--- src/rtl/chart_pkg.sv ---
`default_nettype none
// ==== chart_pkg | chart entry layout, end marker and sequencer states | rev 1.0 ====
package chart_pkg;
   localparam int TIME_MSB = 31;
   localparam int TIME_LSB = 12;
   localparam int LANE_MSB = 11;
   localparam int LANE_LSB = 8;
   localparam logic [19:0] END_TIME = 20'hFFFFF;

   typedef enum logic [2:0] {
      ST_IDLE  = 3'd0,
      ST_FETCH = 3'd1,
      ST_LATCH = 3'd2,
      ST_CHECK = 3'd3,
      ST_EMIT  = 3'd4,
      ST_DONE  = 3'd5
   } state_t;
endpackage
`default_nettype wire

--- src/rtl/chart_sequencer_ms_tick.sv ---
`default_nettype none
// ==== ms_tick | song-clock prescaler, one-cycle tick on each wrap | rev 1.0 ====
module ms_tick #(
   parameter int DIV = 100_000
) (
   input  logic clk,
   input  logic rst,
   input  logic clr,
   input  logic en,
   output logic tick
);
   localparam int CW = (DIV > 1) ? $clog2(DIV) : 1;
   localparam logic [CW-1:0] C_LAST = CW'(DIV - 1);

   logic [CW-1:0] count_q, count_d;

   // clr beats a simultaneous wrap, so a restart never produces a stray tick
   always_comb begin
      count_d = count_q;
      tick    = 1'b0;
      if (clr) begin
         count_d = '0;
      end else if (en) begin
         if (count_q == C_LAST) begin
            count_d = '0;
            tick    = 1'b1;
         end else begin
            count_d = count_q + CW'(1);
         end
      end
   end

   always_ff @(posedge clk) begin
      if (rst) count_q <= '0;
      else     count_q <= count_d;
   end
endmodule
`default_nettype wire

--- src/rtl/chart_sequencer.sv ---
`default_nettype none
// ==== chart_sequencer | song clock + chart ROM walker, releases notes LEAD_MS early | rev 1.0 ====
module chart_sequencer
   import chart_pkg::*;
#(
   parameter int CLK_HZ  = 100_000_000,
   parameter int TICK_HZ = 1000,
   parameter int LEAD_MS = 1000,
   parameter int ADDR_W  = 12
) (
   input  logic              clk,
   input  logic              rst,
   input  logic              start,
   input  logic              pause,
   input  logic [3:0]        music_id,
   output logic [ADDR_W-1:0] rom_addr,
   input  logic [31:0]       rom_data,
   output logic              note_valid,
   input  logic              note_ready,
   output logic [3:0]        note_lanes,
   output logic [19:0]       note_time,
   output logic [19:0]       song_ms,
   output logic              playing,
   output logic              done
);
   localparam int SLOT_W = ADDR_W - 4;

   state_t            state_q, state_d;
   logic [ADDR_W-1:0] addr_q, addr_d;
   logic [19:0]       ent_time_q, ent_time_d;
   logic [3:0]        ent_lanes_q, ent_lanes_d;
   logic              valid_q, valid_d;
   logic [3:0]        lanes_q, lanes_d;
   logic [19:0]       time_q, time_d;
   logic [19:0]       ms_q, ms_d;
   logic              playing_q, playing_d;
   logic              done_q, done_d;

   logic tick;
   logic due;
   logic last_slot;
   logic unused_rsvd;

   ms_tick #(.DIV(CLK_HZ / TICK_HZ)) u_ms_tick (
      .clk  (clk),
      .rst  (rst),
      .clr  (start),
      .en   (playing_q && !pause),
      .tick (tick)
   );

   assign unused_rsvd = ^rom_data[7:0];
   // 21-bit sum so a late chart near the top of the ms range cannot wrap
   assign due       = ({1'b0, ms_q} + 21'(LEAD_MS)) >= {1'b0, ent_time_q};
   assign last_slot = &addr_q[SLOT_W-1:0];

   always_comb begin
      state_d     = state_q;
      addr_d      = addr_q;
      ent_time_d  = ent_time_q;
      ent_lanes_d = ent_lanes_q;
      valid_d     = valid_q;
      lanes_d     = lanes_q;
      time_d      = time_q;
      done_d      = done_q;
      ms_d        = ms_q;

      if (tick && ms_q != END_TIME) ms_d = ms_q + 20'd1;

      case (state_q)
         ST_IDLE: ;
         ST_FETCH: state_d = ST_LATCH;
         ST_LATCH: begin
            ent_time_d  = rom_data[TIME_MSB:TIME_LSB];
            ent_lanes_d = rom_data[LANE_MSB:LANE_LSB];
            state_d     = ST_CHECK;
         end
         ST_CHECK: begin
            if (ent_lanes_q == 4'd0) begin
               if (ent_time_q == END_TIME || last_slot) begin
                  state_d = ST_DONE;
                  done_d  = 1'b1;
               end else begin
                  addr_d  = addr_q + ADDR_W'(1);
                  state_d = ST_FETCH;
               end
            end else if (due) begin
               valid_d = 1'b1;
               lanes_d = ent_lanes_q;
               time_d  = ent_time_q;
               state_d = ST_EMIT;
            end
         end
         ST_EMIT: begin
            if (note_ready) begin
               valid_d = 1'b0;
               if (last_slot) begin
                  state_d = ST_DONE;
                  done_d  = 1'b1;
               end else begin
                  addr_d  = addr_q + ADDR_W'(1);
                  state_d = ST_FETCH;
               end
            end
         end
         ST_DONE: ;
         default: state_d = ST_IDLE;
      endcase

      // restart from any state, abandoning a pending note
      if (start) begin
         state_d = ST_FETCH;
         addr_d  = {music_id, {SLOT_W{1'b0}}};
         valid_d = 1'b0;
         done_d  = 1'b0;
         ms_d    = '0;
      end

      playing_d = (state_d != ST_IDLE);
   end

   always_ff @(posedge clk) begin
      if (rst) begin
         state_q     <= ST_IDLE;
         addr_q      <= '0;
         ent_time_q  <= '0;
         ent_lanes_q <= '0;
         valid_q     <= 1'b0;
         lanes_q     <= '0;
         time_q      <= '0;
         ms_q        <= '0;
         playing_q   <= 1'b0;
         done_q      <= 1'b0;
      end else begin
         state_q     <= state_d;
         addr_q      <= addr_d;
         ent_time_q  <= ent_time_d;
         ent_lanes_q <= ent_lanes_d;
         valid_q     <= valid_d;
         lanes_q     <= lanes_d;
         time_q      <= time_d;
         ms_q        <= ms_d;
         playing_q   <= playing_d;
         done_q      <= done_d;
      end
   end

   assign rom_addr   = addr_q;
   assign note_valid = valid_q;
   assign note_lanes = lanes_q;
   assign note_time  = time_q;
   assign song_ms    = ms_q;
   assign playing    = playing_q;
   assign done       = done_q;
endmodule
`default_nettype wire

--- config.mk ---
export PLATFORM = asap7
export DESIGN_NAME = chart_sequencer
export DESIGN_NICKNAME = d
export VERILOG_FILES = /design/src/rtl/chart_pkg.sv /design/src/rtl/chart_sequencer_ms_tick.sv /design/src/rtl/chart_sequencer.sv
export SDC_FILE = /design/constraint.sdc
export NUM_CORES = 1
export LEC_CHECK = 0
export BUFFER_PORTS_ARGS = -buffer_cell BUFx4_ASAP7_75t_R
export CORE_ASPECT_RATIO = 1.2
export CORE_MARGIN = 0.75
export CORE_UTILIZATION = 60
export CORNER = BC
export DETAILED_ROUTE_END_ITERATION = 7
export PLACE_DENSITY = 0.85
export SYNTH_ARGS = -nofsm -noshare
export SYNTH_HDL_FRONTEND = slang
export SYNTH_SLANG_ARGS = --single-unit
export TNS_END_PERCENT = 20
--- constraint.sdc ---
# times in ps, capacitances in fF
create_clock -name clk -period 465 [get_ports clk]
set_input_delay 69.75 -clock clk [delete_from_list [all_inputs] [get_ports clk]]
set_output_delay 69.75 -clock clk [all_outputs]
set_load 1 [all_outputs]
## Yosys cells after proc, flatten, opt, wreduce, memory -nomap -nowiden

Index checks and enable logic that the tools add are counted.

| word-level totals | value |
|---|---|
| register bits | 103 |
| bits of input ports | 41 |

| cells by class | value |
|---|---|
| equality and inequality tests | 20 |
| reduce and logical (&&, ||, !) cells | 17 |
| bitwise gates (word level) | 1 |
| $lt $le $gt $ge | 1 |
| add/sub/neg operators | 4 |
| multiplexer cells | 26 |

Operator list:

| operator | number |
|---|---|
| $mux 12 | 5 |
| $pmux 12 s2 | 1 |
| $add 20x10->21 const B | 1 |
| $ge 21x20->1 | 1 |
| $add 20x1->20 const B | 1 |
| $eq 20x20->1 const B | 1 |
| $ne 20x20->1 const B | 1 |
| $mux 3 | 6 |
| $add 17x1->17 const B | 1 |
| $eq 17x17->1 const B | 1 |
| $mux 17 | 1 |
| $ne 2x2->1 const B | 8 |
| $pmux 3 s5 | 1 |
| $reduce_and 5->1 | 3 |
| $add 12x1->12 const B | 1 |
| $ne 3x3->1 const B | 4 |
| $mux 1 | 10 |
| $reduce_and 8->1 | 1 |
| $eq 3x2->1 const B | 2 |
| $eq 3x3->1 const B | 2 |
| $reduce_bool 3->1 | 2 |
| $logic_not 4->1 | 1 |
| $pmux 1 s2 | 2 |
| $reduce_and 4->1 | 1 |
| 9 further kinds | 11 |

## Longest topological paths before layout

Gate-level depths: netlist (run 1).

| logic depth | value |
|---|---|
| depth after elaboration | 7 |
| depth in mapped cells | 13 |
| gate-level depth less buffers | 9 |

## Modules after synthesis

A second synthesis (run 1) with hierarchy kept.

| unflattened totals | value |
|---|---|
| cell total of the unflattened synthesis | 604 |
| area total of the unflattened synthesis | 80.073 sq um |

By module, submodules not included:

| module | area an instance (sq um) | times used | cells an instance | sequential area each (sq um) |
|---|---|---|---|---|
| chart_sequencer | 68.643 | 1 | 517 | 25.078 |
| ms_tick | 11.431 | 1 | 87 | 4.957 |

## Worst setup path after synthesis (run 1)

OpenSTA, ideal clock, no wires.

| path | value |
|---|---|
| path type | in2reg |
| start | input port pause |
| end | register u_ms_tick.count_q[16] |
| stages | 10 |
| required time | 449.9 ps |
| path slack | 125.1 ps |
| data arrival time | 324.8 ps |
| path through | OR5x1 -> BUFx2 -> OR4x1 -> OR5x1 -> OR3x1 -> OR3x1 -> OR2x2 -> NOR2x1 -> XNOR2x2 -> AND2x2 |

| on the way | value |
|---|---|
| longest elaborated chain between the ends | 2 |

Ends and longest elaborated chain:

| what | line | source |
|---|---|---|
| start: declaration | chart_sequencer.sv:14 | `input logic pause,` |
| $logic_not 1->1 | chart_sequencer.sv:48 | `.en (playing_q && !pause),` |
| $logic_and 1x1->1 | chart_sequencer.sv:48 |  |
| end signal: assignment | chart_sequencer_ms_tick.sv:35 | `else count_q <= count_d;` |
| end: declaration | chart_sequencer_ms_tick.sv:15 | `logic [CW-1:0] count_q, count_d;` |

Every way passes these cells.
A chain may end at the register's enable or synchronous reset.

## Worst setup path in the final report (run 1)

| path | value |
|---|---|
| start | register ms_q[3] (netlist: song_ms[3]) |
| end | register time_q[7] (netlist: note_time[7]) |

| on the way | value |
|---|---|
| longest elaborated chain between the ends | 3 |

Ends and longest elaborated chain:

| what | line | source |
|---|---|---|
| start: declaration | chart_sequencer.sv:35 | `logic [19:0] ms_q, ms_d;` |
| start signal: assignment | chart_sequencer.sv:142 | `ms_q <= ms_d;` |
| $add 20x10->21 | chart_sequencer.sv:54 | `assign due = ({1'b0, ms_q} + 21'(LEAD_MS)) >= {1'b0, ent_time_q};` |
| $ge 21x20->1 | chart_sequencer.sv:54 |  |
| $reduce_and 3->1 (no line) | n/a |  |
| end signal: assignment | chart_sequencer.sv:141 | `time_q <= time_d;` |
| end: declaration | chart_sequencer.sv:34 | `logic [19:0] time_q, time_d;` |

Every way passes these cells.

==> summary.txt, run 1 <==
Timing
  • Min cycle time layout: 370 ps
  • WHS: 36.8 ps
  • Slew HR: 0.428
  • Setup-failing EPs final: 0
  • Max-slew violations: 0
  • Worst slew pin tran: 183 ps
  • Crit share post-route: 0.796
  • Count of final hold-check violations: 0
  • Max Clock Freq: 2.70 GHz
  • RSZ-0062 raised after global routing: no
  • Setup TNS: 0 ps
  • Worst Skew: 4.40 ps

Floorplan
  • Chip width: 12.0 microns
  • # rows: 46
  • # IOs: 100
  • Initial cell density of the core: 0.613
  • Die area: 170 sq um
  • Core area: 130 sq um
  • Die extent in y: 14.1 microns

Worst hold path
  • Hold Crit Class: input pin to register
  • Hold path startpoint: note_ready
  • Hold Path Depth: 2
  • Hold path endpoint: note_valid

Layout
  • Filler cell count: 642
  • Nets: 706
  • Layout Area Growth over Synthesis: 13.8%
  • Ant diodes: 0
  • Layout cell share with drive strength beyond 1: 0.352
  • Fin cells: 762
  • Final instance area: 90.8 sq um

CTS
  • Clock Tree Root: BUFx4
  • Post-CTS Resized: 0
  • Num Clock Sinks: 103
  • Hold-fix buffers at CTS: 0
  • Worst-skew pair later-pin latency: 51 ps
  • Post-CTS setup buffer count: 0
  • Largest buffer count on any clock path: 2
  • Clock-pin slew on the worst setup and hold paths: 23 ps
  • CTS buffer count: 9
  • CTS tree: built
  • H-tree levels: 3

Setup path
  • Req. time, crit path: 503 ps
  • RR Endpoint: note_time[7]
  • Worst reg2reg path depth: 10
  • CP endpoint kind: register
  • Max incr delay on CP: 67 ps
  • Crit path max-delay family: compound AO/OA/AOI/OAI gates
  • Worst path arrival time: 408 ps
  • Setup CP Type: register to register
  • Max FO, Critical Path: 19
  • Worst path slowest cell: DFFHQNx1
  • Crit path launch type: register
  • Reg-to-Reg Start: song_ms[3]
  • Reg2reg setup slack: 95 ps
  • Crit path buf inv count: 2
  • Crit-path cells: OA211x2 -> AND2x4 -> OR3x2 -> AO33x2 -> INVx2 -> AND5x2 -> OAI21x1 -> AO21x1 -> BUFx3 -> AOI221x1

Route
  • Initial DRT Pass Iterations: 4
  • Residual DRC: 0
  • WL M3: 724 microns
  • Routed WL per cell: 1.84 microns
  • Vias per cell: 7.25
  • Vias: 5,526
  • Wire length on M2: 519 microns
  • Post-route ant nets: 0
  • M4 Wirelength: 93 microns
  • WL final: 1400 microns
  • Initial drt markers: 156

Synth
  • Synth cell types: 43
  • Mapped Nets: 640
  • Top cell type's share of synthesized area: 0.377
  • Mapped Area: 79.8 sq um
  • Primary FF master, synth: DFFHQNx1
  • Post-synth top area cell: DFFHQNx1
  • Register area share after synthesis: 0.377
  • Asr flop ratio synth: 0
  • Warnings from Yosys: 1
  • Synth Area per Inst: 0.133 sq um
  • Flops & latches, synth: 103
  • Synth area leaders: DFFHQNx1 38%, AND3x1 6.7%, AOI221x1 6.4%
  • Gate Count Post-Synth: 599

Pwr
  • Pwr Total: 0.000624 W
  • Pwr Density: 6870 nW/um^2
  • Worst IR Drop VDD: 0.00309 V
  • Pleak: 57.2 nW

Global routing
  • Grt ovf: 0
  • Vias in the first global route: 5,124
  • First-pass GRT wire length: 2270 microns
  • Overall Global Routing Usage: 0.0993
  • Largest net degree at the start of global routing: 49

Placement
  • Routability cong.: 0.612
  • Port bufs: 91
  • Dpl cell area: 88.4 sq um
  • # placed instances: 746
  • Hpwl dp: 1070 microns

Status
  • Status: finished, final reports clean

Job
  • Max-Cap Viols: 0
-- synthesized netlist by cell type, types with 2 or more instances --
cell,n
AND2x2,22
AND3x1,61
AND4x1,5
AO21x1,17
AO31x2,3
AO32x1,5
AOI211x1,2
AOI21x1,4
AOI221x1,25
AOI22x1,4
BUFx12f,2
BUFx2,27
BUFx3,5
BUFx6f,3
DFFHQNx1,103
INVx1,75
NAND2x1,51
NAND3x1,3
NOR2x1,11
OA211x2,40
OA21x2,10
OAI21x1,19
OAI22x1,2
OR2x2,14
OR3x1,28
OR4x1,10
OR5x1,5
XNOR2x2,21
XOR2x2,8
-- routing by layer --
metal,vias to the layer above,share of wire,global-route usage
M7,-,0,0
M6,0,0,0
M5,0,0.046,0.0402
M4,72,0.066,0.0179
M3,234,0.52,0.210
M2,3006,0.37,0.214
M1,2214,-,-
-- layout by cell type, fill, tap and decap left out, types with 3 or more instances in the layout --
| master | synthesis | layout |
|---|---|---|
| NAND3x1 | 3 | 3 |
| AOI21x1 | 4 | 4 |
| XOR2x2 | 8 | 8 |
| AOI221x1 | 25 | 25 |
| OR3x1 | 28 | 28 |
| AO32x1 | 5 | 5 |
| XNOR2x2 | 21 | 21 |
| AND4x1 | 5 | 5 |
| BUFx4 | 0 | 100 |
| AND2x2 | 22 | 22 |
| OAI21x1 | 19 | 19 |
| AO31x2 | 3 | 3 |
| NAND2x1 | 51 | 51 |
| OA21x2 | 10 | 10 |
| AO21x1 | 17 | 17 |
| INVx1 | 75 | 75 |
| OA211x2 | 40 | 40 |
| NOR2x1 | 11 | 11 |
| OR5x1 | 5 | 5 |
| OR2x2 | 14 | 14 |
| AND3x1 | 61 | 61 |
| DFFHQNx1 | 103 | 103 |
| AOI22x1 | 4 | 4 |
| OR4x1 | 10 | 10 |
-- cells by family after synthesis --
logic type | share of synthesized area
buffers and inverters | 0.0855
flip-flops | 0.377
adder cells (fa/ha/maj) | 0.00165
AND/OR/NAND/NOR | 0.250
AO/OA/AOI/OAI | 0.226
XOR/XNOR | 0.0605
-- report_power, final --
| part | switching [W] | leakage (nW) | internal, W | total (W) |
|---|---|---|---|---|
| Clock | 0.000124 | 1.59 | 0.0000855 | 0.000210 |
| Sequential | 0.00000846 | 16.9 | 0.000339 | 0.000348 |
| Combinational | 0.0000359 | 38.7 | 0.0000303 | 0.0000662 |
-- flip-flops by register name, summed over array words and instances (netlist names) --
register	flops
done	1
ent_lanes_q	4
ent_time_q	20
note_lanes	4
note_time	20
note_valid	1
playing	1
rom_addr	12
song_ms	20
state_q	3
u_ms_tick.count_q	17
-- how the worst max path moves through the flow --
stage                             to  cells past startpoint        from
3_5_place_dp   u_ms_tick.count_q[16]                     10       pause
2_1_floorplan  u_ms_tick.count_q[16]                     10       pause
5_1_grt                note_time[10]                     10  song_ms[3]
3_3_place_gp   u_ms_tick.count_q[16]                     10       pause
6_report                note_time[7]                     10  song_ms[3]
4_1_cts                note_time[10]                     10  song_ms[3]
-- final cells by class --
class                      count  area, sq um  share of cell area
clock buffer                  10         1.36              0.0149
inverter                      76         3.34              0.0368
multi-input combinational    382         42.9               0.473
sequential                   103         30.0               0.331
timing repair buffer          93         9.46               0.104
tap                           92         2.68              0.0296
clock inverter                 6        0.991              0.0109
-- through the flow --
stage,worst slack [ps],util
6_report,94.7,0.698
5_1_grt,86.6,0.698
4_1_cts,97.6,0.698
3_5_place_dp,97.9,0.680
3_3_place_gp,100,0.680
2_1_floorplan,125,-
Note: power is estimated with default switching activity, not from simulation.
==> inputs of run 2 (changes only) <==
CORE_UTILIZATION = 57   (was 60)
PLACE_DENSITY = 0.81   (was 0.85)
clock period = 380 ps   (was 465 ps; I/O delays follow)
==> run 2 against run 1 <==
Effect of this change: non-clock buffer count grew 8; via count increased by 0.38%; sequential power grew 22%; clock skew down 1.2 ps; setup slack got worse by 46 ps; largest cell class unchanged; combinational power is 24% higher; clock power rose by 23%; die area grew 4.7%; flip-flop and latch count unchanged; global-route usage down 0.15 points.
==> summary.txt, run 2 (synthesis results as in run 1) <==
Status
  • Status: finished, final reports clean

Setup path
  • Crit path max-delay family: compound AO/OA/AOI/OAI gates
  • Max FO, Critical Path: 16
  • Crit-path cells: OA211x2 -> AND2x4 -> OR3x2 -> AO33x2 -> INVx2 -> AND5x2 -> OAI21x1 -> AO21x1 -> BUFx3 -> AOI221x1
  • Setup CP Type: register to register
  • Worst path slowest cell: DFFHQNx1
  • CP endpoint kind: register
  • Crit path launch type: register
  • Req. time, crit path: 417 ps
  • Worst path arrival time: 368 ps
  • Max incr delay on CP: 59 ps
  • Crit path buf inv count: 2

Layout
  • Ant diodes: 0
  • Final instance area: 91.2 sq um
  • FF+latch area: 30.0 sq um
  • Most common cell after layout, fill and taps aside: DFFHQNx1
  • Fin cells: 771
  • Layout Area Growth over Synthesis: 14.3%
  • Nets: 714
  • Area of the multi-input gates: 42.9 sq um
  • Most frequent cells in the layout: 103 x DFFHQNx1, 100 x BUFx4, 75 x INVx1
  • Filler cell count: 684
  • Layout cell share with drive strength beyond 1: 0.359

CTS
  • H-tree levels: 3
  • CTS buffer count: 9
  • Largest buffer count on any clock path: 2
  • Clock Tree Root: BUFx4
  • Hold-fix buffers at CTS: 0
  • Post-CTS setup buffer count: 0
  • Worst-skew pair later-pin latency: 49 ps
  • Clock-pin slew on the worst setup and hold paths: 22 ps
  • Num Clock Sinks: 103
  • Post-CTS Resized: 0
  • CTS tree: built

Pwr
  • Worst IR Drop VDD: 0.00393 V
  • Pwr Density: 8420 nW/um^2
  • Sw Pwr: 0.000193 W
  • Clk network pwr share: 0.338
  • Sequential share of power: 0.555
  • Cell internal pwr: 0.000574 W
  • Net Sw Frac: 0.251
  • Combinational share of power: 0.107
  • Pleak: 58.3 nW

Floorplan
  • # rows: 47
  • # IOs: 100
  • Die extent in y: 14.5 microns
  • Die area: 178 sq um
  • Core area: 136 sq um
  • Chip width: 12.3 microns
  • Initial cell density of the core: 0.585

Timing
  • Slew HR: 0.563
  • Crit share post-route: 0.873
  • Worst slew pin tran: 140 ps
  • Count of final hold-check violations: 0
  • Min cycle time layout: 332 ps
  • RSZ-0062 raised after global routing: no
  • Max-slew violations: 0
  • Worst Skew: 3.23 ps
  • Setup TNS: 0 ps
  • WHS: 24.3 ps
  • Max Clock Freq: 3.02 GHz
  • Setup-failing EPs final: 0

Route
  • Routed WL per cell: 1.83 microns
  • WL final: 1410 microns
  • Vias per cell: 7.19
  • Initial drt markers: 107
  • Residual DRC: 0
  • Vias: 5,547
  • Initial DRT Pass Iterations: 4
  • Post-route ant nets: 0

Job
  • Max-Cap Viols: 0

Placement
  • Port bufs: 91
  • # placed instances: 756
  • Routability cong.: 0.586
  • Hpwl dp: 1090 microns
  • Dpl cell area: 89.2 sq um

Global routing
  • Overall Global Routing Usage: 0.0978
  • Largest net degree at the start of global routing: 49
  • Vias in the first global route: 5,131
  • Grt ovf: 0
  • First-pass GRT wire length: 2310 microns

Worst hold path
  • Hold Crit Class: input pin to register
## run 2: cell count changes in the layout (fill, tap and decap cells not counted)
cell          before  now
INVx5              2    0
CKINVDCx5p33       2    0
BUFx4f             0    1
BUFx12             0    1
BUFx3              2   10
INVx6              0    1
## run 2: metrics by stage
stage / utilization / worst slack, ps / total power, W
6_report: 0.668 / 48.3 / 0.000767
4_1_cts: 0.668 / 51.7 / 0.000770
5_1_grt: 0.668 / 41.8 / 0.000786
3_5_place_dp: 0.654 / 42.5 / 0.000524
3_3_place_gp: 0.654 / 44.4 / 0.000523
2_1_floorplan: - / 52.9 / 0.000506
## run 2: worst paths after layout
path / startpoint / to / slack [ps] / cells after the start
hold reg to reg: rom_addr[7] / rom_addr[7] / 40 / 1
setup reg to reg: song_ms[4] / note_time[8] / 48 / 10
hold / removal: note_ready / note_valid / 24 / 2
setup / recovery: song_ms[4] / note_time[8] / 48 / 10
## run 2: area by class of cell
cell class              instances  area share
clock buffers                  12      0.0187
well taps                      94      0.0301
flip-flops and latches        103       0.329
multi-input cells             382       0.471
inverters                      76      0.0366
clock inverters                 3     0.00288
repair buffers                101       0.111
## run 2: per-layer routing
metal  GRT usage  vias to the layer above  wire [microns]
M1             -                     2231               -
M7             0                        -               0
M3         0.200                      286             726
M2         0.215                     2958             512
M6             0                        0               0
M5        0.0365                        0              58
M4        0.0242                       72             114
## run 2: power by group through the flow
| stage | Combinational, W | Sequential (W) | Clock (W) |
|---|---|---|---|
| 3_3_place_gp | 0.0000811 | 0.000442 | 0 |
| 3_5_place_dp | 0.0000823 | 0.000442 | 0 |
| 4_1_cts | 0.0000824 | 0.000425 | 0.000263 |
| 5_1_grt | 0.0000859 | 0.000426 | 0.000274 |
| 6_report | 0.0000823 | 0.000425 | 0.000259 |
| 2_1_floorplan | 0.0000665 | 0.000440 | 0 |
==> inputs of run 3 (changes only) <==
CORE_UTILIZATION = 59   (was 57)
CTS_BUF_LIST = BUFx4_ASAP7_75t_R BUFx8_ASAP7_75t_R   (was not set)
PLACE_DENSITY = 0.84   (was 0.81)
==> run 3 against run 2 <==
Effect of this change: non-clock buffer count rose by 3; via count rose by 1.1%; combinational power rose by 0.5%; sequential power barely moved; flip-flop and latch count did not move; die area fell by 3.0%; critical path depth did not move; register-to-register slack got worse by 11 ps; clock-buffer cell count fell by 2; clock power fell by 12%; setup slack got worse by 11 ps; highest routed layer unchanged.
==> summary.txt, run 3 (synthesis results as in run 1) <==
Status
  • Status: finished, final reports clean

Timing
  • WHS: 23.9 ps
  • Setup TNS: 0 ps
  • Min cycle time layout: 342 ps
  • Count of final hold-check violations: 0
  • Worst slew pin tran: 130 ps
  • Max Clock Freq: 2.92 GHz
  • Crit share post-route: 0.901
  • Max-slew violations: 0
  • Worst Skew: 4.21 ps
  • RSZ-0062 raised after global routing: no
  • Setup-failing EPs final: 0
  • Slew HR: 0.594

Setup path
  • Worst Setup SP: song_ms[5]
  • Setup CP Type: register to register
  • Max FO, Critical Path: 22
  • Reg2reg setup slack: 38 ps
  • Req. time, crit path: 418 ps
  • Reg-to-Reg Start: song_ms[5]
  • Worst reg2reg path depth: 10
  • Critical Path End: note_time[6]
  • Worst path slowest cell: DFFHQNx1
  • Crit-path cells: OA211x2 -> AND2x4 -> OR3x2 -> AO33x2 -> INVx2 -> AND5x2 -> OAI21x1 -> AO21x1 -> BUFx6f -> AOI221x1
  • CP endpoint kind: register
  • Worst path arrival time: 380 ps
  • RR Endpoint: note_time[6]
  • Crit path launch type: register
  • Max incr delay on CP: 54 ps

Global routing
  • First-pass GRT wire length: 2370 microns
  • Overall Global Routing Usage: 0.104
  • Largest net degree at the start of global routing: 49
  • Grt ovf: 0
  • Vias in the first global route: 5,296

CTS
  • Worst-skew pair later-pin latency: 51 ps
  • CTS buffer count: 9
  • Num Clock Sinks: 103
  • Hold-fix buffers at CTS: 0
  • Post-CTS setup buffer count: 0
  • H-tree levels: 3
  • Post-CTS Resized: 0
  • Largest buffer count on any clock path: 2
  • CTS tree: built
  • Clock Tree Root: BUFx4
  • Clock-pin slew on the worst setup and hold paths: 23 ps

Route
  • Initial DRT Pass Iterations: 4
  • WL final: 1470 microns
  • Vias: 5,607
  • M4 Wirelength: 111 microns
  • Post-route ant nets: 0
  • Residual DRC: 0
  • Initial drt markers: 153
  • Vias per cell: 7.25
  • WL M3: 744 microns
  • Wire length on M2: 542 microns
  • Top layer reached by signal wires: M5
  • Routed WL per cell: 1.90 microns

Floorplan
  • Die extent in y: 14.2 microns
  • # IOs: 100
  • Die area: 172 sq um
  • # rows: 46
  • Initial cell density of the core: 0.607
  • Chip width: 12.1 microns
  • Core area: 131 sq um

Layout
  • Nets: 717
  • Ant diodes: 0
  • Layout Area Growth over Synthesis: 14.4%
  • Fin cells: 773
  • Layout cell share with drive strength beyond 1: 0.363
  • Fin util: 0.694
  • Most frequent cells in the layout: 103 x DFFHQNx1, 100 x BUFx4, 75 x INVx1
  • Filler cell count: 647
  • Most common cell after layout, fill and taps aside: DFFHQNx1

Placement
  • # placed instances: 757
  • Port bufs: 91
  • Hpwl dp: 1110 microns
  • Routability cong.: 0.604

Pwr
  • Worst IR Drop VDD: 0.00442 V
  • Pwr Density: 8050 nW/um^2
  • Pleak: 58.5 nW

Job
  • Max-Cap Viols: 0

Worst hold path
  • Hold Crit Class: input pin to register
run 3: cell count changes in the layout (fill, tap and decap cells not counted), sizes merged:
cell,previous run,this run
INV,79,81
BUF,113,114
CKINVDC,0,1
run 3: worst max-delay path, delay by kind of cell (launching register included):
| family | cells | cell delay, ps |
|---|---|---|
| buffers and inverters | 2 | 34 |
| DFF | 1 | 54 |
| AOI/OAI and AO/OA | 5 | 152 |
| and+or+nand+nor | 3 | 81 |
run 3: worst min-delay path by stage:
stage,start,endpoint,slack (ps),cells after the start
2_1_floorplan,rom_addr[7],rom_addr[7],38,1
3_3_place_gp,rom_addr[7],rom_addr[7],39,1
3_5_place_dp,rom_addr[7],rom_addr[7],39,1
4_1_cts,note_ready,note_valid,22,2
5_1_grt,note_ready,note_valid,21,2
6_report,note_ready,note_valid,24,2
run 3: cell type report:
type                    count  area (sq um)  share of cell area
clock buffers              10          1.09              0.0120
multi-input cells         382          42.9               0.470
well taps                  92          2.68              0.0294
repair buffers            104          10.5               0.115
clock inverters             6         0.744             0.00815
inverters                  76          3.34              0.0366
flip-flops and latches    103          30.0               0.329
run 3: metrics by stage:
step	cell area [sq um]	setup WS, ps	total power, W
after global placement	89.4	44.4	0.000523
after detailed placement	89.4	43.1	0.000525
after global routing	91.3	35.1	0.000752
after CTS	91.3	42.4	0.000735
after floorplan	79.8	52.9	0.000506
final	91.3	37.8	0.000735
run 3: where the power goes:
group	internal (W)	total (W)	switching, W
sequential	0.000415	0.000425	0.0000104
clock	0.0000799	0.000227	0.000147
combinational	0.0000381	0.0000827	0.0000446
run 3: per-layer routing:
layer  GRT usage  up-vias
M7             0        -
M6             0        0
M5        0.0426        0
M4        0.0243       68
M3         0.219      282
M2         0.219     3020
M1             -     2237
